--- config.mk ---
export PLATFORM = ihp-sg13g2
export DESIGN_NAME = tx_fc_credit_gate
export DESIGN_NICKNAME = d
export VERILOG_FILES = /design/src/rtl/tx_fc_credit_gate_pkg.sv /design/src/rtl/tx_fc_credit_gate_class_tracker.sv /design/src/rtl/tx_fc_credit_gate.sv
export SDC_FILE = /design/constraint.sdc
export NUM_CORES = 1
export LEC_CHECK = 0
export ABC_CLOCK_PERIOD_IN_PS = 5700
export BUFFER_PORTS_ARGS = -buffer_cell sg13g2_buf_2
export CORE_UTILIZATION = 35
export DETAILED_ROUTE_END_ITERATION = 10
export PLACE_DENSITY_LB_ADDON = 0.3
export REMOVE_ABC_BUFFERS = 1
export SETUP_SLACK_MARGIN = 0.3
export SLEW_MARGIN = 5
export SYNTH_ARGS = -nofsm -noshare
export SYNTH_HDL_FRONTEND = slang
export SYNTH_SLANG_ARGS = --single-unit
--- constraint.sdc ---
create_clock -name clk -period 5.7 [get_ports clk]
set_input_delay 1.14 -clock clk [delete_from_list [all_inputs] [get_ports clk]]
set_output_delay 1.14 -clock clk [all_outputs]
set_load 0.02 [all_outputs]
--- src/rtl/tx_fc_credit_gate_pkg.sv ---
// Shared types and default widths for the TX arbiter flow-control credit gate.
package Tx_Arbiter_Package;

    localparam int unsigned DEF_HDR_CREDIT_W  = 8;
    localparam int unsigned DEF_DATA_CREDIT_W = 12;
    localparam int unsigned NUM_FC_CLASS      = 3;

    typedef enum logic [1:0] {
        FC_P    = 2'b00,
        FC_NP   = 2'b01,
        FC_CPL  = 2'b10,
        FC_RSVD = 2'b11
    } fc_type_t;

    typedef enum logic [1:0] {
        ST_INIT,
        ST_IDLE,
        ST_CHECK,
        ST_GRANT
    } fc_state_t;

endpackage

--- src/rtl/tx_fc_credit_gate_class_tracker.sv ---
// Per-class credit limits, consumed counters, infinite flags and the
// modular credit-sufficiency check for one flow-control class.
module tx_fc_class_tracker #(
    parameter int unsigned HDR_W  = 8,
    parameter int unsigned DATA_W = 12
) (
    input  logic              clk,
    input  logic              arst,
    input  logic              init_mode,
    input  logic              upd_valid,
    input  logic [HDR_W-1:0]  upd_hdr,
    input  logic [DATA_W-1:0] upd_data,
    input  logic [DATA_W-1:0] chk_dcred,
    input  logic              consume,
    input  logic [DATA_W-1:0] cns_dcred,
    output logic              pass_c
);

    localparam logic [HDR_W-1:0]  HDR_HALF  = HDR_W'(1) << (HDR_W - 1);
    localparam logic [DATA_W-1:0] DATA_HALF = DATA_W'(1) << (DATA_W - 1);

    logic [HDR_W-1:0]  hdr_lim;
    logic [HDR_W-1:0]  hdr_cons;
    logic              hdr_inf;
    logic [DATA_W-1:0] data_lim;
    logic [DATA_W-1:0] data_cons;
    logic              data_inf;
    logic [HDR_W-1:0]  hdr_room;
    logic [DATA_W-1:0] data_room;

    // Remaining credits after this TLP, interpreted modulo 2^W
    assign hdr_room  = hdr_lim - (hdr_cons + HDR_W'(1));
    assign data_room = data_lim - (data_cons + chk_dcred);
    assign pass_c    = (hdr_inf || (hdr_room <= HDR_HALF)) &&
                       (data_inf || (data_room <= DATA_HALF));

    always_ff @(posedge clk) begin
        if (arst) begin
            hdr_lim   <= '0;
            hdr_cons  <= '0;
            hdr_inf   <= 1'b0;
            data_lim  <= '0;
            data_cons <= '0;
            data_inf  <= 1'b0;
        end else begin
            // During init a zero limit means unlimited; afterwards infinite fields are frozen
            if (upd_valid) begin
                if (init_mode) begin
                    hdr_lim  <= upd_hdr;
                    hdr_inf  <= (upd_hdr == '0);
                    data_lim <= upd_data;
                    data_inf <= (upd_data == '0);
                end else begin
                    if (!hdr_inf)  hdr_lim  <= upd_hdr;
                    if (!data_inf) data_lim <= upd_data;
                end
            end
            if (consume) begin
                if (!hdr_inf)  hdr_cons  <= hdr_cons + HDR_W'(1);
                if (!data_inf) data_cons <= data_cons + cns_dcred;
            end
        end
    end

endmodule

--- src/rtl/tx_fc_credit_gate.sv ---
// Flow-control credit gate: holds the sequence-recorder head until the link
// partner has advertised enough credits. Optional stall monitor: TX_FC_STALL_MON_EN.
module tx_fc_credit_gate
    import Tx_Arbiter_Package::*;
#(
    parameter int unsigned HDR_CREDIT_W  = DEF_HDR_CREDIT_W,
    parameter int unsigned DATA_CREDIT_W = DEF_DATA_CREDIT_W,
    parameter int unsigned STALL_LIMIT   = 1024
) (
    input  logic                     clk,
    input  logic                     arst,
    input  logic                     seq_empty,
    input  logic [1:0]               seq_src,
    input  logic [1:0]               seq_type,
    input  logic [DATA_CREDIT_W-1:0] seq_dcred,
    output logic                     seq_rd,
    input  logic                     fc_init_done,
    input  logic                     fc_upd_valid,
    input  logic [1:0]               fc_upd_type,
    input  logic [HDR_CREDIT_W-1:0]  fc_upd_hdr,
    input  logic [DATA_CREDIT_W-1:0] fc_upd_data,
    output logic                     grant_valid,
    output logic [1:0]               grant_src,
    input  logic                     grant_ready,
    output logic                     fc_stall
);

    fc_state_t                state;
    fc_state_t                state_next;
    logic [1:0]               src_q;
    fc_type_t                 type_q;
    logic [DATA_CREDIT_W-1:0] dcred_q;
    fc_type_t                 head_type;
    logic                     head_pass_c;
    logic                     handshake_c;
    logic [NUM_FC_CLASS-1:0]  cls_pass;
    logic [NUM_FC_CLASS-1:0]  cls_upd;
    logic [NUM_FC_CLASS-1:0]  cls_cons;

    assign head_type   = fc_type_t'(seq_type);
    assign handshake_c = (state == ST_GRANT) && grant_valid && grant_ready && !arst;
    assign seq_rd      = handshake_c;
    assign grant_src   = src_q;

    // Reserved class bypasses credit accounting entirely
    always_comb begin
        head_pass_c = 1'b1;
        case (head_type)
            FC_P:    head_pass_c = cls_pass[0];
            FC_NP:   head_pass_c = cls_pass[1];
            FC_CPL:  head_pass_c = cls_pass[2];
            default: head_pass_c = 1'b1;
        endcase
    end

    always_comb begin
        state_next = state;
        case (state)
            ST_INIT:  if (fc_init_done) state_next = ST_IDLE;
            ST_IDLE:  if (!seq_empty)   state_next = ST_CHECK;
            ST_CHECK: if (head_pass_c)  state_next = ST_GRANT;
            ST_GRANT: if (handshake_c)  state_next = ST_IDLE;
            default:  state_next = ST_INIT;
        endcase
    end

    always_ff @(posedge clk) begin
        if (arst) begin
            state       <= ST_INIT;
            grant_valid <= 1'b0;
            src_q       <= 2'b00;
            type_q      <= FC_P;
            dcred_q     <= '0;
        end else begin
            state       <= state_next;
            grant_valid <= (state_next == ST_GRANT);
            if (state == ST_CHECK) begin
                src_q   <= seq_src;
                type_q  <= head_type;
                dcred_q <= seq_dcred;
            end
        end
    end

    for (genvar c = 0; c < NUM_FC_CLASS; c++) begin : g_cls
        assign cls_upd[c]  = fc_upd_valid && (fc_upd_type == 2'(c));
        assign cls_cons[c] = handshake_c && (type_q == fc_type_t'(2'(c)));

        tx_fc_class_tracker #(
            .HDR_W  (HDR_CREDIT_W),
            .DATA_W (DATA_CREDIT_W)
        ) u_trk (
            .clk       (clk),
            .arst      (arst),
            .init_mode (state == ST_INIT),
            .upd_valid (cls_upd[c]),
            .upd_hdr   (fc_upd_hdr),
            .upd_data  (fc_upd_data),
            .chk_dcred (seq_dcred),
            .consume   (cls_cons[c]),
            .cns_dcred (dcred_q),
            .pass_c    (cls_pass[c])
        );
    end

`ifdef TX_FC_STALL_MON_EN
    localparam int unsigned          STALL_W   = $clog2(STALL_LIMIT + 1);
    localparam logic [STALL_W-1:0]   STALL_MAX = STALL_W'(STALL_LIMIT);

    logic [STALL_W-1:0] stall_cnt;
    logic [STALL_W-1:0] stall_cnt_next;

    // Saturating count of consecutive failed CHECK cycles
    always_comb begin
        stall_cnt_next = '0;
        if ((state == ST_CHECK) && !head_pass_c) begin
            stall_cnt_next = (stall_cnt == STALL_MAX) ? stall_cnt : stall_cnt + STALL_W'(1);
        end
    end

    always_ff @(posedge clk) begin
        if (arst) begin
            stall_cnt <= '0;
            fc_stall  <= 1'b0;
        end else begin
            stall_cnt <= stall_cnt_next;
            fc_stall  <= (stall_cnt_next == STALL_MAX);
        end
    end
`else
    logic unused_stall_limit;
    assign unused_stall_limit = ^32'(STALL_LIMIT);
    assign fc_stall           = 1'b0;
`endif

endmodule

# ---- Yosys cells after proc, flatten, opt, wreduce, memory -nomap -nowiden
# Cells that the tools add are included.
dict set report op_classes {
  div 0
  multipliers 0
  add_sub_neg 15
  n_shift 0
  n_reduce_logical 40
  magnitude_cmp 6
  eq_ne 16
  bitwise 6
  muxes 18
}
# operator count
set ops {}
lappend ops {{$add 12x12->12} 6}
lappend ops {{$mux 12} 6}
lappend ops {{$mux 8} 6}
lappend ops {{$le 12x12->1 const B} 3}
lappend ops {{$sub 12x12->12} 3}
lappend ops {{$reduce_and 2->1} 15}
lappend ops {{$add 8x1->8 const B} 3}
lappend ops {{$le 8x8->1 const B} 3}
lappend ops {{$sub 8x8->8} 3}
lappend ops {{$eq 2x2->1 const B} 6}
lappend ops {{$logic_and 1x1->1} 12}
lappend ops {{$logic_not 12->1} 1}
lappend ops {{$eq 2x1->1 const B} 4}
lappend ops {{$logic_not 2->1} 4}
lappend ops {{$logic_not 8->1} 1}
lappend ops {{$mux 2} 4}
lappend ops {{$ne 2x2->1 const B} 4}
lappend ops {{$pmux 2 s4} 1}
lappend ops {{$logic_or 1x1->1} 6}
lappend ops {{$not 1->1} 6}
lappend ops {{$ne 2x1->1 const B} 2}
lappend ops {{$pmux 1 s3} 1}
lappend ops {{$logic_not 1->1} 1}
dict set report totals {
  output_inout_bits 5
  memories 0
  ff_bits 145
  wordCells 124
  latchBits 0
  ramBits 0
  input_bits 44
  romBits 0
}

# ---- Depth between registers and ports, before layout
# Gate-level depths: netlist (run 1).
dict set report depth {
  ltp_word 9
  mapped_depth 16
  depth_no_buf 11
}

# ---- Modules after synthesis
# From an unflattened synthesis (run 1), not the netlist that was laid out.
dict set report unflattened {
  cells_unflattened 1818
  area_unflattened_um2 23333.5
}
# module area_each_um2 cells_each n_inst seq_area_each_um2
set by_module_without_submodules {}
lappend by_module_without_submodules {{tx_fc_class_tracker (g_cls[0].u_trk ...)} 7186.4 564 2 2057.5}
lappend by_module_without_submodules {{tx_fc_class_tracker (g_cls[2].u_trk)} 7333.3 587 1 2057.5}
lappend by_module_without_submodules {tx_fc_credit_gate 1627.4 103 1 930.8}

# ---- Worst setup path before layout (run 1)
# Ideal clock, no wire load.
dict set report synth_path {
  path_kind {input port to flip-flop}
  startpoint {input seq_dcred[2]}
  endpoint {register grant_valid}
  n_path_buf 3
  cell_stages 14
  t_arrival_ns 2.752
  setup_ns 0.139
  setup_slack_ns 2.808
  path_cell_list {buf_8 > inv_4 > o21ai_1 > buf_4 > a221oi_1 > or3_1 > buf_2 > o21ai_1 > nand3_1 > a21oi_1 > mux2_1 > a221oi_1 > nor4_2 > nor4_1}
}
dict set report synth_via {
  elab_chain_len 9
}
# element line
set synth_lines {}
lappend synth_lines {{start: declaration} tx_fc_credit_gate.sv:15} ;# input logic [DATA_CREDIT_W-1:0] seq_dcred,
lappend synth_lines {{$add 12x12->12} tx_fc_credit_gate_class_tracker.sv:33} ;# assign data_room = data_lim - (data_cons + chk_dcred);
lappend synth_lines {{$sub 12x12->12} tx_fc_credit_gate_class_tracker.sv:33}
lappend synth_lines {{$le 12x12->1} tx_fc_credit_gate_class_tracker.sv:35} ;# (data_inf || (data_room <= DATA_HALF));
lappend synth_lines {{$logic_or 1x1->1} tx_fc_credit_gate_class_tracker.sv:35}
lappend synth_lines {{$logic_and 1x1->1} tx_fc_credit_gate_class_tracker.sv:34} ;# assign pass_c = (hdr_inf || (hdr_room <= HDR_HALF)) &&
lappend synth_lines {{$pmux 1 s3 *} tx_fc_credit_gate.sv:48} ;# case (head_type)
lappend synth_lines {{$mux 2 *} tx_fc_credit_gate.sv:61} ;# ST_CHECK: if (head_pass_c) state_next = ST_GRANT;
lappend synth_lines {{$pmux 2 s4 *} tx_fc_credit_gate.sv:58} ;# case (state)
lappend synth_lines {{$eq 2x2->1 *} tx_fc_credit_gate.sv:76} ;# grant_valid <= (state_next == ST_GRANT);
lappend synth_lines {{end signal: assignment} tx_fc_credit_gate.sv:76}
lappend synth_lines {{end: declaration} tx_fc_credit_gate.sv:22} ;# output logic grant_valid,
# Mark *: on every way between the ends. The rest lies on a longest branch, timed or not.
# A chain may end at the register's enable or synchronous reset.

# ---- Worst setup path after layout (run 1)
# Ends and elaborated chain as after synthesis.

==> results.py, run 1 <==
metrics = {
    "run_status": {
        "outcome": "finished, violations left",
        "violations": "fanout limit",
    },
    "global_routing": {
        "grt_use_total": 0.07406,
        "grt-ovfl-total": 0,
        "grt_pass1_wl_um": 78540,
        "antenna_found_initial": 0,
        "grt_pass1_vias": 12180,
        "grt_max_degree": 17,
    },
    "setup_path": {
        "worst_r2r_path_depth": 12,
        "rrSetupSlack_ns": 3.08,
        "cpMaxStageDelayCell": "a221oi_1",
        "required_ns": 5.93,
        "worstPathArrival_ns": 3.64,
        "end_kind": "flop",
        "worst_setup_path_start_kind": "input port",
        "crit_path_max_incr_delay_ns": 0.40,
        "path_class": "in2reg",
        "r2r-start": "g_cls[0].u_trk.data_cons[2]$_SDFFE_PP0P_",
        "crit_chain": "buf_2 -> buf_1 -> buf_1 -> inv_4 -> o21ai_1 -> nand2_1 -> a221oi_1 -> o21ai_1 -> nand3_1 -> a21oi_1 -> mux2_1 -> a221oi_1 -> nor4_2 -> nor4_1",
        "crit_fanout": 8,
        "startpoint": "seq_dcred[2]",
        "r2r-end": "grant_valid$_SDFF_PP0_",
        "worstSetupEndpoint": "grant_valid$_SDFF_PP0_",
    },
    "logic_synthesis": {
        "synth.area.mux_share": 0.02366,
        "synthTopCellsByArea": "dfrbpq_1 (30%), nand2_1 (8.0%), xnor2_1 (6.7%)",
        "avgSynthCellArea_um2": 12.67,
        "synth_top_area_share": 0.2959,
        "ys_ff_latch": 145,
        "synth_area_leader_cell": "dfrbpq_1",
        "synth_xor_area_frac": 0.1070,
        "syn_area_mm2": 0.02400,
        "synth-compound-area-share": 0.1647,
        "synthSimpleGateAreaFrac": 0.3021,
        "yosys_warnings": 1,
        "synth-seq-area-share": 0.2959,
        "ys.flop_type": "dfrbpq_1",
        "synth_comb_area_leader": "simple AND/OR/NAND/NOR gates",
        "netlist_instances": 1894,
        "synth.distinct_cells": 42,
    },
    "floorplan": {
        "dieWidth_um": 296.9,
        "core_area_mm2": 0.06724,
        "rows": 68,
        "dieArea_mm2": 0.08814,
        "ios": 49,
        "die_h_um": 296.9,
        "start_util": 0.3570,
        "tap_cells": 0,
    },
    "routing": {
        "dr.pass1.iters": 5,
        "drt_iter0_markers": 719,
        "via_count": 12423,
        "drc_errors": 0,
        "wirelength_um": 50280,
        "drt-wirelength-per-cell_um": 25.07,
        "ant_nets": 0,
        "via_per_inst": 6.193,
    },
    "clocking": {
        "cts_buffers": 49,
        "cts_tree": "built",
        "hold_buffers": 0,
        "cts-root-buf": "buf_8",
        "post_cts.repair.setup_buffers": 0,
        "clock-sinks": 145,
        "clkTransAtPathRegs_ns": 0.03,
        "ctsResizeCount": 0,
        "clk_latency_ns": 0.37,
        "cts_buffer_depth": 3,
        "htree_levels": 5,
    },
    "timing": {
        "setup_viol_count_final": 0,
        "worst_pin_slew_ns": 0.6892,
        "timing_hold_violations_final": 0,
        "drv_fanout": 1,
        "setup_tns_ns": 0,
        "fin_crit_ns": 3.415,
        "min_period_over_period": 0.5991,
        "slew_viol_final": 0,
        "fin_skew_ns": 0.005630,
        "rsz0062_at_grt": "false",
        "clock.fmax_mhz": 292.8,
        "fin_ws_ns": 2.285,
        "relSlewSlack": 0.7251,
    },
    "pwr": {
        "p_total_w": 0.002963,
        "powerDensity_mw_per_mm2": 115.8,
        "p_leak_nw": 2689,
        "vdd_drop_max_mv": 1.794,
    },
    "placement": {
        "post-place-ws_ns": 1.944,
        "place_congestion": 0.4888,
        "dpl.hpwl_um": 40260,
        "io_buffers": 47,
    },
    "job": {
        "maxCapViolCount": 0,
    },
    "cells_and_area": {
        "multi_input_area_mm2": 0.01434,
        "finalCoreUtilization": 0.3805,
        "syn2layout_area_growth_pct": 6.599,
        "drive_gt1_frac": 0.05533,
        "nets": 2037,
        "seq_area_mm2": 0.007103,
        "num_antenna_cells": 0,
        "fill_cells": 4377,
    },
    "min_path": {
        "hold_path_class": "reg2reg",
    },
}
[power breakdown]
part	internal [W]	total [W]	switching, W
registers	0.00140	0.00142	0.0000161
logic	0.000117	0.000314	0.000197
clock network	0.000840	0.00123	0.000387
[cells in the mapped netlist, types with 19 or more instances]
master / n
a21o_1: 38
a21oi_1: 159
a221oi_1: 36
a22oi_1: 37
and2_1: 53
buf_1: 174
buf_2: 38
buf_4: 21
dfrbpq_1: 145
inv_1: 60
mux2_1: 27
nand2_1: 264
nand2b_1: 59
nand3_1: 51
nand4_1: 19
nor2_1: 185
nor2b_1: 35
nor3_1: 48
nor4_1: 33
o21ai_1: 120
or2_1: 27
xnor2_1: 111
xor2_1: 66
[critical path: cells and delay by family]
family                 cells  cell delay (ns)
AOI/OAI and AO/OA          5             1.28
buffers and inverters      4             0.55
muxes                      1             0.14
and+or+nand+nor            4             0.51
[per-layer routing]
metal	global-route usage	wire, um	vias to the layer above
Metal5	0	0	-
Metal4	0.001546	2194	0
Metal3	0.1127	20930	364
Metal2	0.1900	27160	5605
Metal1	-	-	6454
[logic make-up after synthesis]
logic type | after synthesis
compound gates | 391
xor+xnor | 177
buf+inv | 305
flops | 145
mux | 30
other cells | 2
simple gates | 844
[cell usage in the layout (no fill, tap or decap), types with 37 or more instances in the layout]
master      n
a21oi_1   159
o21ai_1   120
nor2_1    185
buf_1     101
nand3_1    51
inv_1      75
nand2_1   264
nand2b_1   59
a21o_1     38
dfrbpq_1  145
buf_2      47
a22oi_1    37
tiehi     145
and2_1     53
xor2_1     66
nor3_1     48
xnor2_1   111
[layout make-up]
cell class	count	area share
Multi-Input combinational cell	1442	0.5605
Timing Repair Buffer	148	0.04531
Sequential cell	145	0.2776
Inverter	61	0.01319
Clock buffer	49	0.05878
Tie cell	146	0.04141
Clock inverter	15	0.003191
[sequential cells by signal, summed over array words and instances, names as in the netlist]
signal / cells
g_cls.u_trk.data_cons: 36
g_cls.u_trk.data_lim: 36
g_cls.u_trk.hdr_cons: 24
g_cls.u_trk.hdr_lim: 24
dcred_q: 12
g_cls.u_trk.data_inf: 3
g_cls.u_trk.hdr_inf: 3
grant_src: 2
state: 2
type_q: 2
grant_valid: 1
[worst min path at each step]
| stage | startpoint | end | slack [ns] | depth (start not counted) |
|---|---|---|---|---|
| floorplan | g_cls[0].u_trk.data_lim[1]$_SDFFE_PP0P_ | g_cls[0].u_trk.data_lim[1]$_SDFFE_PP0P_ | 0.27 | 2 |
| global placement | grant_src[1]$_SDFFE_PP0P_ | grant_src[1]$_SDFFE_PP0P_ | 0.29 | 2 |
| detailed placement | grant_src[1]$_SDFFE_PP0P_ | grant_src[1]$_SDFFE_PP0P_ | 0.30 | 2 |
| CTS | grant_src[1]$_SDFFE_PP0P_ | grant_src[1]$_SDFFE_PP0P_ | 0.30 | 2 |
| global route | grant_src[1]$_SDFFE_PP0P_ | grant_src[1]$_SDFFE_PP0P_ | 0.32 | 2 |
| finish | grant_src[1]$_SDFFE_PP0P_ | grant_src[1]$_SDFFE_PP0P_ | 0.30 | 2 |
[stage by stage]
| stage | area, um2 | hold WS (ns) | instances |
|---|---|---|---|
| after floorplan | 22840 | 0.2711 | 1794 |
| after global placement | 24000 | 0.2869 | 1942 |
| after detailed placement | 24000 | 0.2960 | 1942 |
| after CTS | 25590 | 0.3032 | 2006 |
| after global routing | 25590 | 0.3189 | 2006 |
| final | 25590 | 0.2968 | 2006 |
No activity file was read; power rests on OpenSTA's default activity.
==> run 2, diff against run 1 <==
ABC_CLOCK_PERIOD_IN_PS = 3500   (was 5700)
clock period = 3.5 ns   (was 5.7 ns; I/O delays follow)
==> results.py, run 2 (same netlist as run 1, synthesis figures left out) <==
metrics = {
    "setup_path": {
        "r2r-end": "state[0]$_SDFF_PP0_",
        "rrSetupSlack_ns": 0.91,
        "crit_fanout": 7,
        "r2r-start": "g_cls[1].u_trk.data_cons[6]$_SDFFE_PP0P_",
        "path_class": "in2reg",
        "end_kind": "flop",
        "path_depth": 14,
        "worstSetupEndpoint": "state[0]$_SDFF_PP0_",
        "crit_chain": "buf_2 -> buf_1 -> buf_1 -> nor2_1 -> or2_1 -> a221oi_1 -> nor4_1 -> nor4_2 -> nor4_1 -> nor4_2 -> xnor2_1 -> nand3_1 -> a221oi_1 -> nor4_1",
        "cp_common_cell": "nor4_1",
        "cpMaxStageDelayCell": "a221oi_1",
        "worstPathArrival_ns": 3.03,
        "crit_path_max_incr_delay_ns": 0.34,
        "worst_setup_path_start_kind": "input port",
        "crit_family": "simple AND/OR/NAND/NOR gates",
        "required_ns": 3.74,
        "worst_r2r_path_depth": 12,
        "cp_num_buf_inv": 3,
        "startpoint": "seq_dcred[4]",
    },
    "clocking": {
        "clock-sinks": 145,
        "cts_tree": "built",
        "cts_buffers": 49,
        "post_cts.repair.setup_buffers": 0,
        "cts-root-buf": "buf_8",
        "clkTransAtPathRegs_ns": 0.03,
        "cts_buffer_depth": 3,
        "htree_levels": 5,
        "clk_latency_ns": 0.37,
        "hold_buffers": 0,
        "ctsResizeCount": 0,
    },
    "global_routing": {
        "grt_max_degree": 17,
        "grt_pass1_vias": 11929,
        "grt_pass1_wl_um": 77180,
        "grt-ovfl-total": 0,
        "antenna_found_initial": 0,
        "grt_use_total": 0.07333,
    },
    "pwr": {
        "vdd_drop_max_mv": 5.734,
        "powerDensity_mw_per_mm2": 189.1,
        "p_leak_nw": 2695,
        "p_comb_frac": 0.106,
        "p_clk_frac": 0.417,
        "swShare": 0.2055,
        "internal-power_w": 0.003845,
        "sequentialPowerShare": 0.477,
        "power.switching_w": 0.0009953,
    },
    "run_status": {
        "violations": "fanout limit",
        "outcome": "finished, violations left",
    },
    "routing": {
        "wl_metal3_um": 20930,
        "drt-wirelength-per-cell_um": 25.02,
        "via_count": 12258,
        "drc_errors": 0,
        "wl_metal2_um": 27220,
        "ant_nets": 0,
        "via_per_inst": 6.102,
        "dr.pass1.iters": 4,
        "wirelength_um": 50260,
        "metal4_length_um": 2083,
        "drt_iter0_markers": 600,
    },
    "timing": {
        "worst_pin_slew_ns": 0.7269,
        "setup_viol_count_final": 0,
        "timing_hold_violations_final": 0,
        "slew_viol_final": 0,
        "min_period_over_period": 0.7982,
        "fin_skew_ns": 0.008379,
        "clock.fmax_mhz": 357.9,
        "relSlewSlack": 0.7101,
        "drv_fanout": 1,
        "setup_tns_ns": 0,
        "rsz0062_at_grt": "false",
        "fin_crit_ns": 2.794,
        "fin_hold_ws_ns": 0.2949,
    },
    "floorplan": {
        "dieArea_mm2": 0.08814,
        "rows": 68,
        "dieWidth_um": 296.9,
        "tap_cells": 0,
        "core_area_mm2": 0.06724,
        "ios": 49,
        "start_util": 0.3570,
        "die_h_um": 296.9,
    },
    "cells_and_area": {
        "fill_cells": 4357,
        "final_cell_mix": "nand2_1 (264), nor2_1 (185), a21oi_1 (159), dfrbpq_1 (145), tiehi (145)",
        "design_area_mm2": 0.02561,
        "top_regs": "g_cls.u_trk.data_cons: 36 flops, g_cls.u_trk.data_lim: 36 flops",
        "nets": 2040,
        "mostFrequentLayoutCell": "nand2_1",
        "syn2layout_area_growth_pct": 6.690,
        "num_antenna_cells": 0,
        "drive_gt1_frac": 0.05525,
        "instances_no_fill": 2009,
    },
    "min_path": {
        "hold_path_class": "reg2reg",
    },
    "job": {
        "maxCapViolCount": 0,
    },
    "placement": {
        "dpl.hpwl_um": 40290,
        "dp.cells": 1945,
        "placed_area_mm2": 0.02402,
        "io_buffers": 47,
        "place_congestion": 0.4940,
    },
}
-- run 2: changes by cell type in the layout (fill, tap and decap cells not counted), sizes merged --
cell,before,now
buf,197,200
-- run 2: metrics by stage --
stage,setup slack [ns],util,total power [W]
6_report,0.7062,0.3809,0.004843
5_1_grt,0.4965,0.3809,0.005019
4_1_cts,0.7513,0.3809,0.004868
3_5_place_dp,0.3414,0.3573,0.002838
3_3_place_gp,0.3593,0.3573,0.002830
2_1_floorplan,0.9776,-,0.002656
-- run 2: final cells by class --
class                   count  area [um2]  area share
multi-input cells        1442       14340      0.5600
flip-flops and latches    145        7103      0.2774
clock buffers              49        1504     0.05873
repair buffers            151        1181     0.04612
tie cells                 146        1060     0.04137
inverters                  61       337.5     0.01318
clock inverters            15       81.65    0.003188
-- run 2: worst min-delay path by stage --
stage	startpoint	endpoint	slack, ns	cells after the start
5_1_grt	grant_src[0]$_SDFFE_PP0P_	grant_src[0]$_SDFFE_PP0P_	0.31	2
6_report	grant_src[0]$_SDFFE_PP0P_	grant_src[0]$_SDFFE_PP0P_	0.29	2
2_1_floorplan	g_cls[0].u_trk.data_lim[1]$_SDFFE_PP0P_	g_cls[0].u_trk.data_lim[1]$_SDFFE_PP0P_	0.27	2
3_3_place_gp	grant_src[0]$_SDFFE_PP0P_	grant_src[0]$_SDFFE_PP0P_	0.29	2
3_5_place_dp	grant_src[0]$_SDFFE_PP0P_	grant_src[0]$_SDFFE_PP0P_	0.29	2
4_1_cts	grant_src[0]$_SDFFE_PP0P_	grant_src[0]$_SDFFE_PP0P_	0.30	2
-- run 2: power groups by stage --
stage	clock (W)	combinational [W]	sequential [W]
after floorplan	0	0.000327	0.00233
after global placement	0	0.000500	0.00233
after detailed placement	0	0.000507	0.00233
after CTS	0.00205	0.000510	0.00231
after global routing	0.00213	0.000572	0.00231
final	0.00202	0.000514	0.00231
-- run 2: tightest hold or removal path: stages, from the launching register on --
cell      delay, ns
dfrbpq_1       0.17
nand2_1        0.03
a21oi_1        0.05
-- run 2: per-layer routing --
layer | GRT usage | up-vias | share of wire
Metal1 | - | 6454 | -
Metal2 | 0.1863 | 5496 | 0.54
Metal3 | 0.1117 | 303 | 0.42
Metal4 | 0.003189 | 5 | 0.041
Metal5 | 0 | - | 0.00066
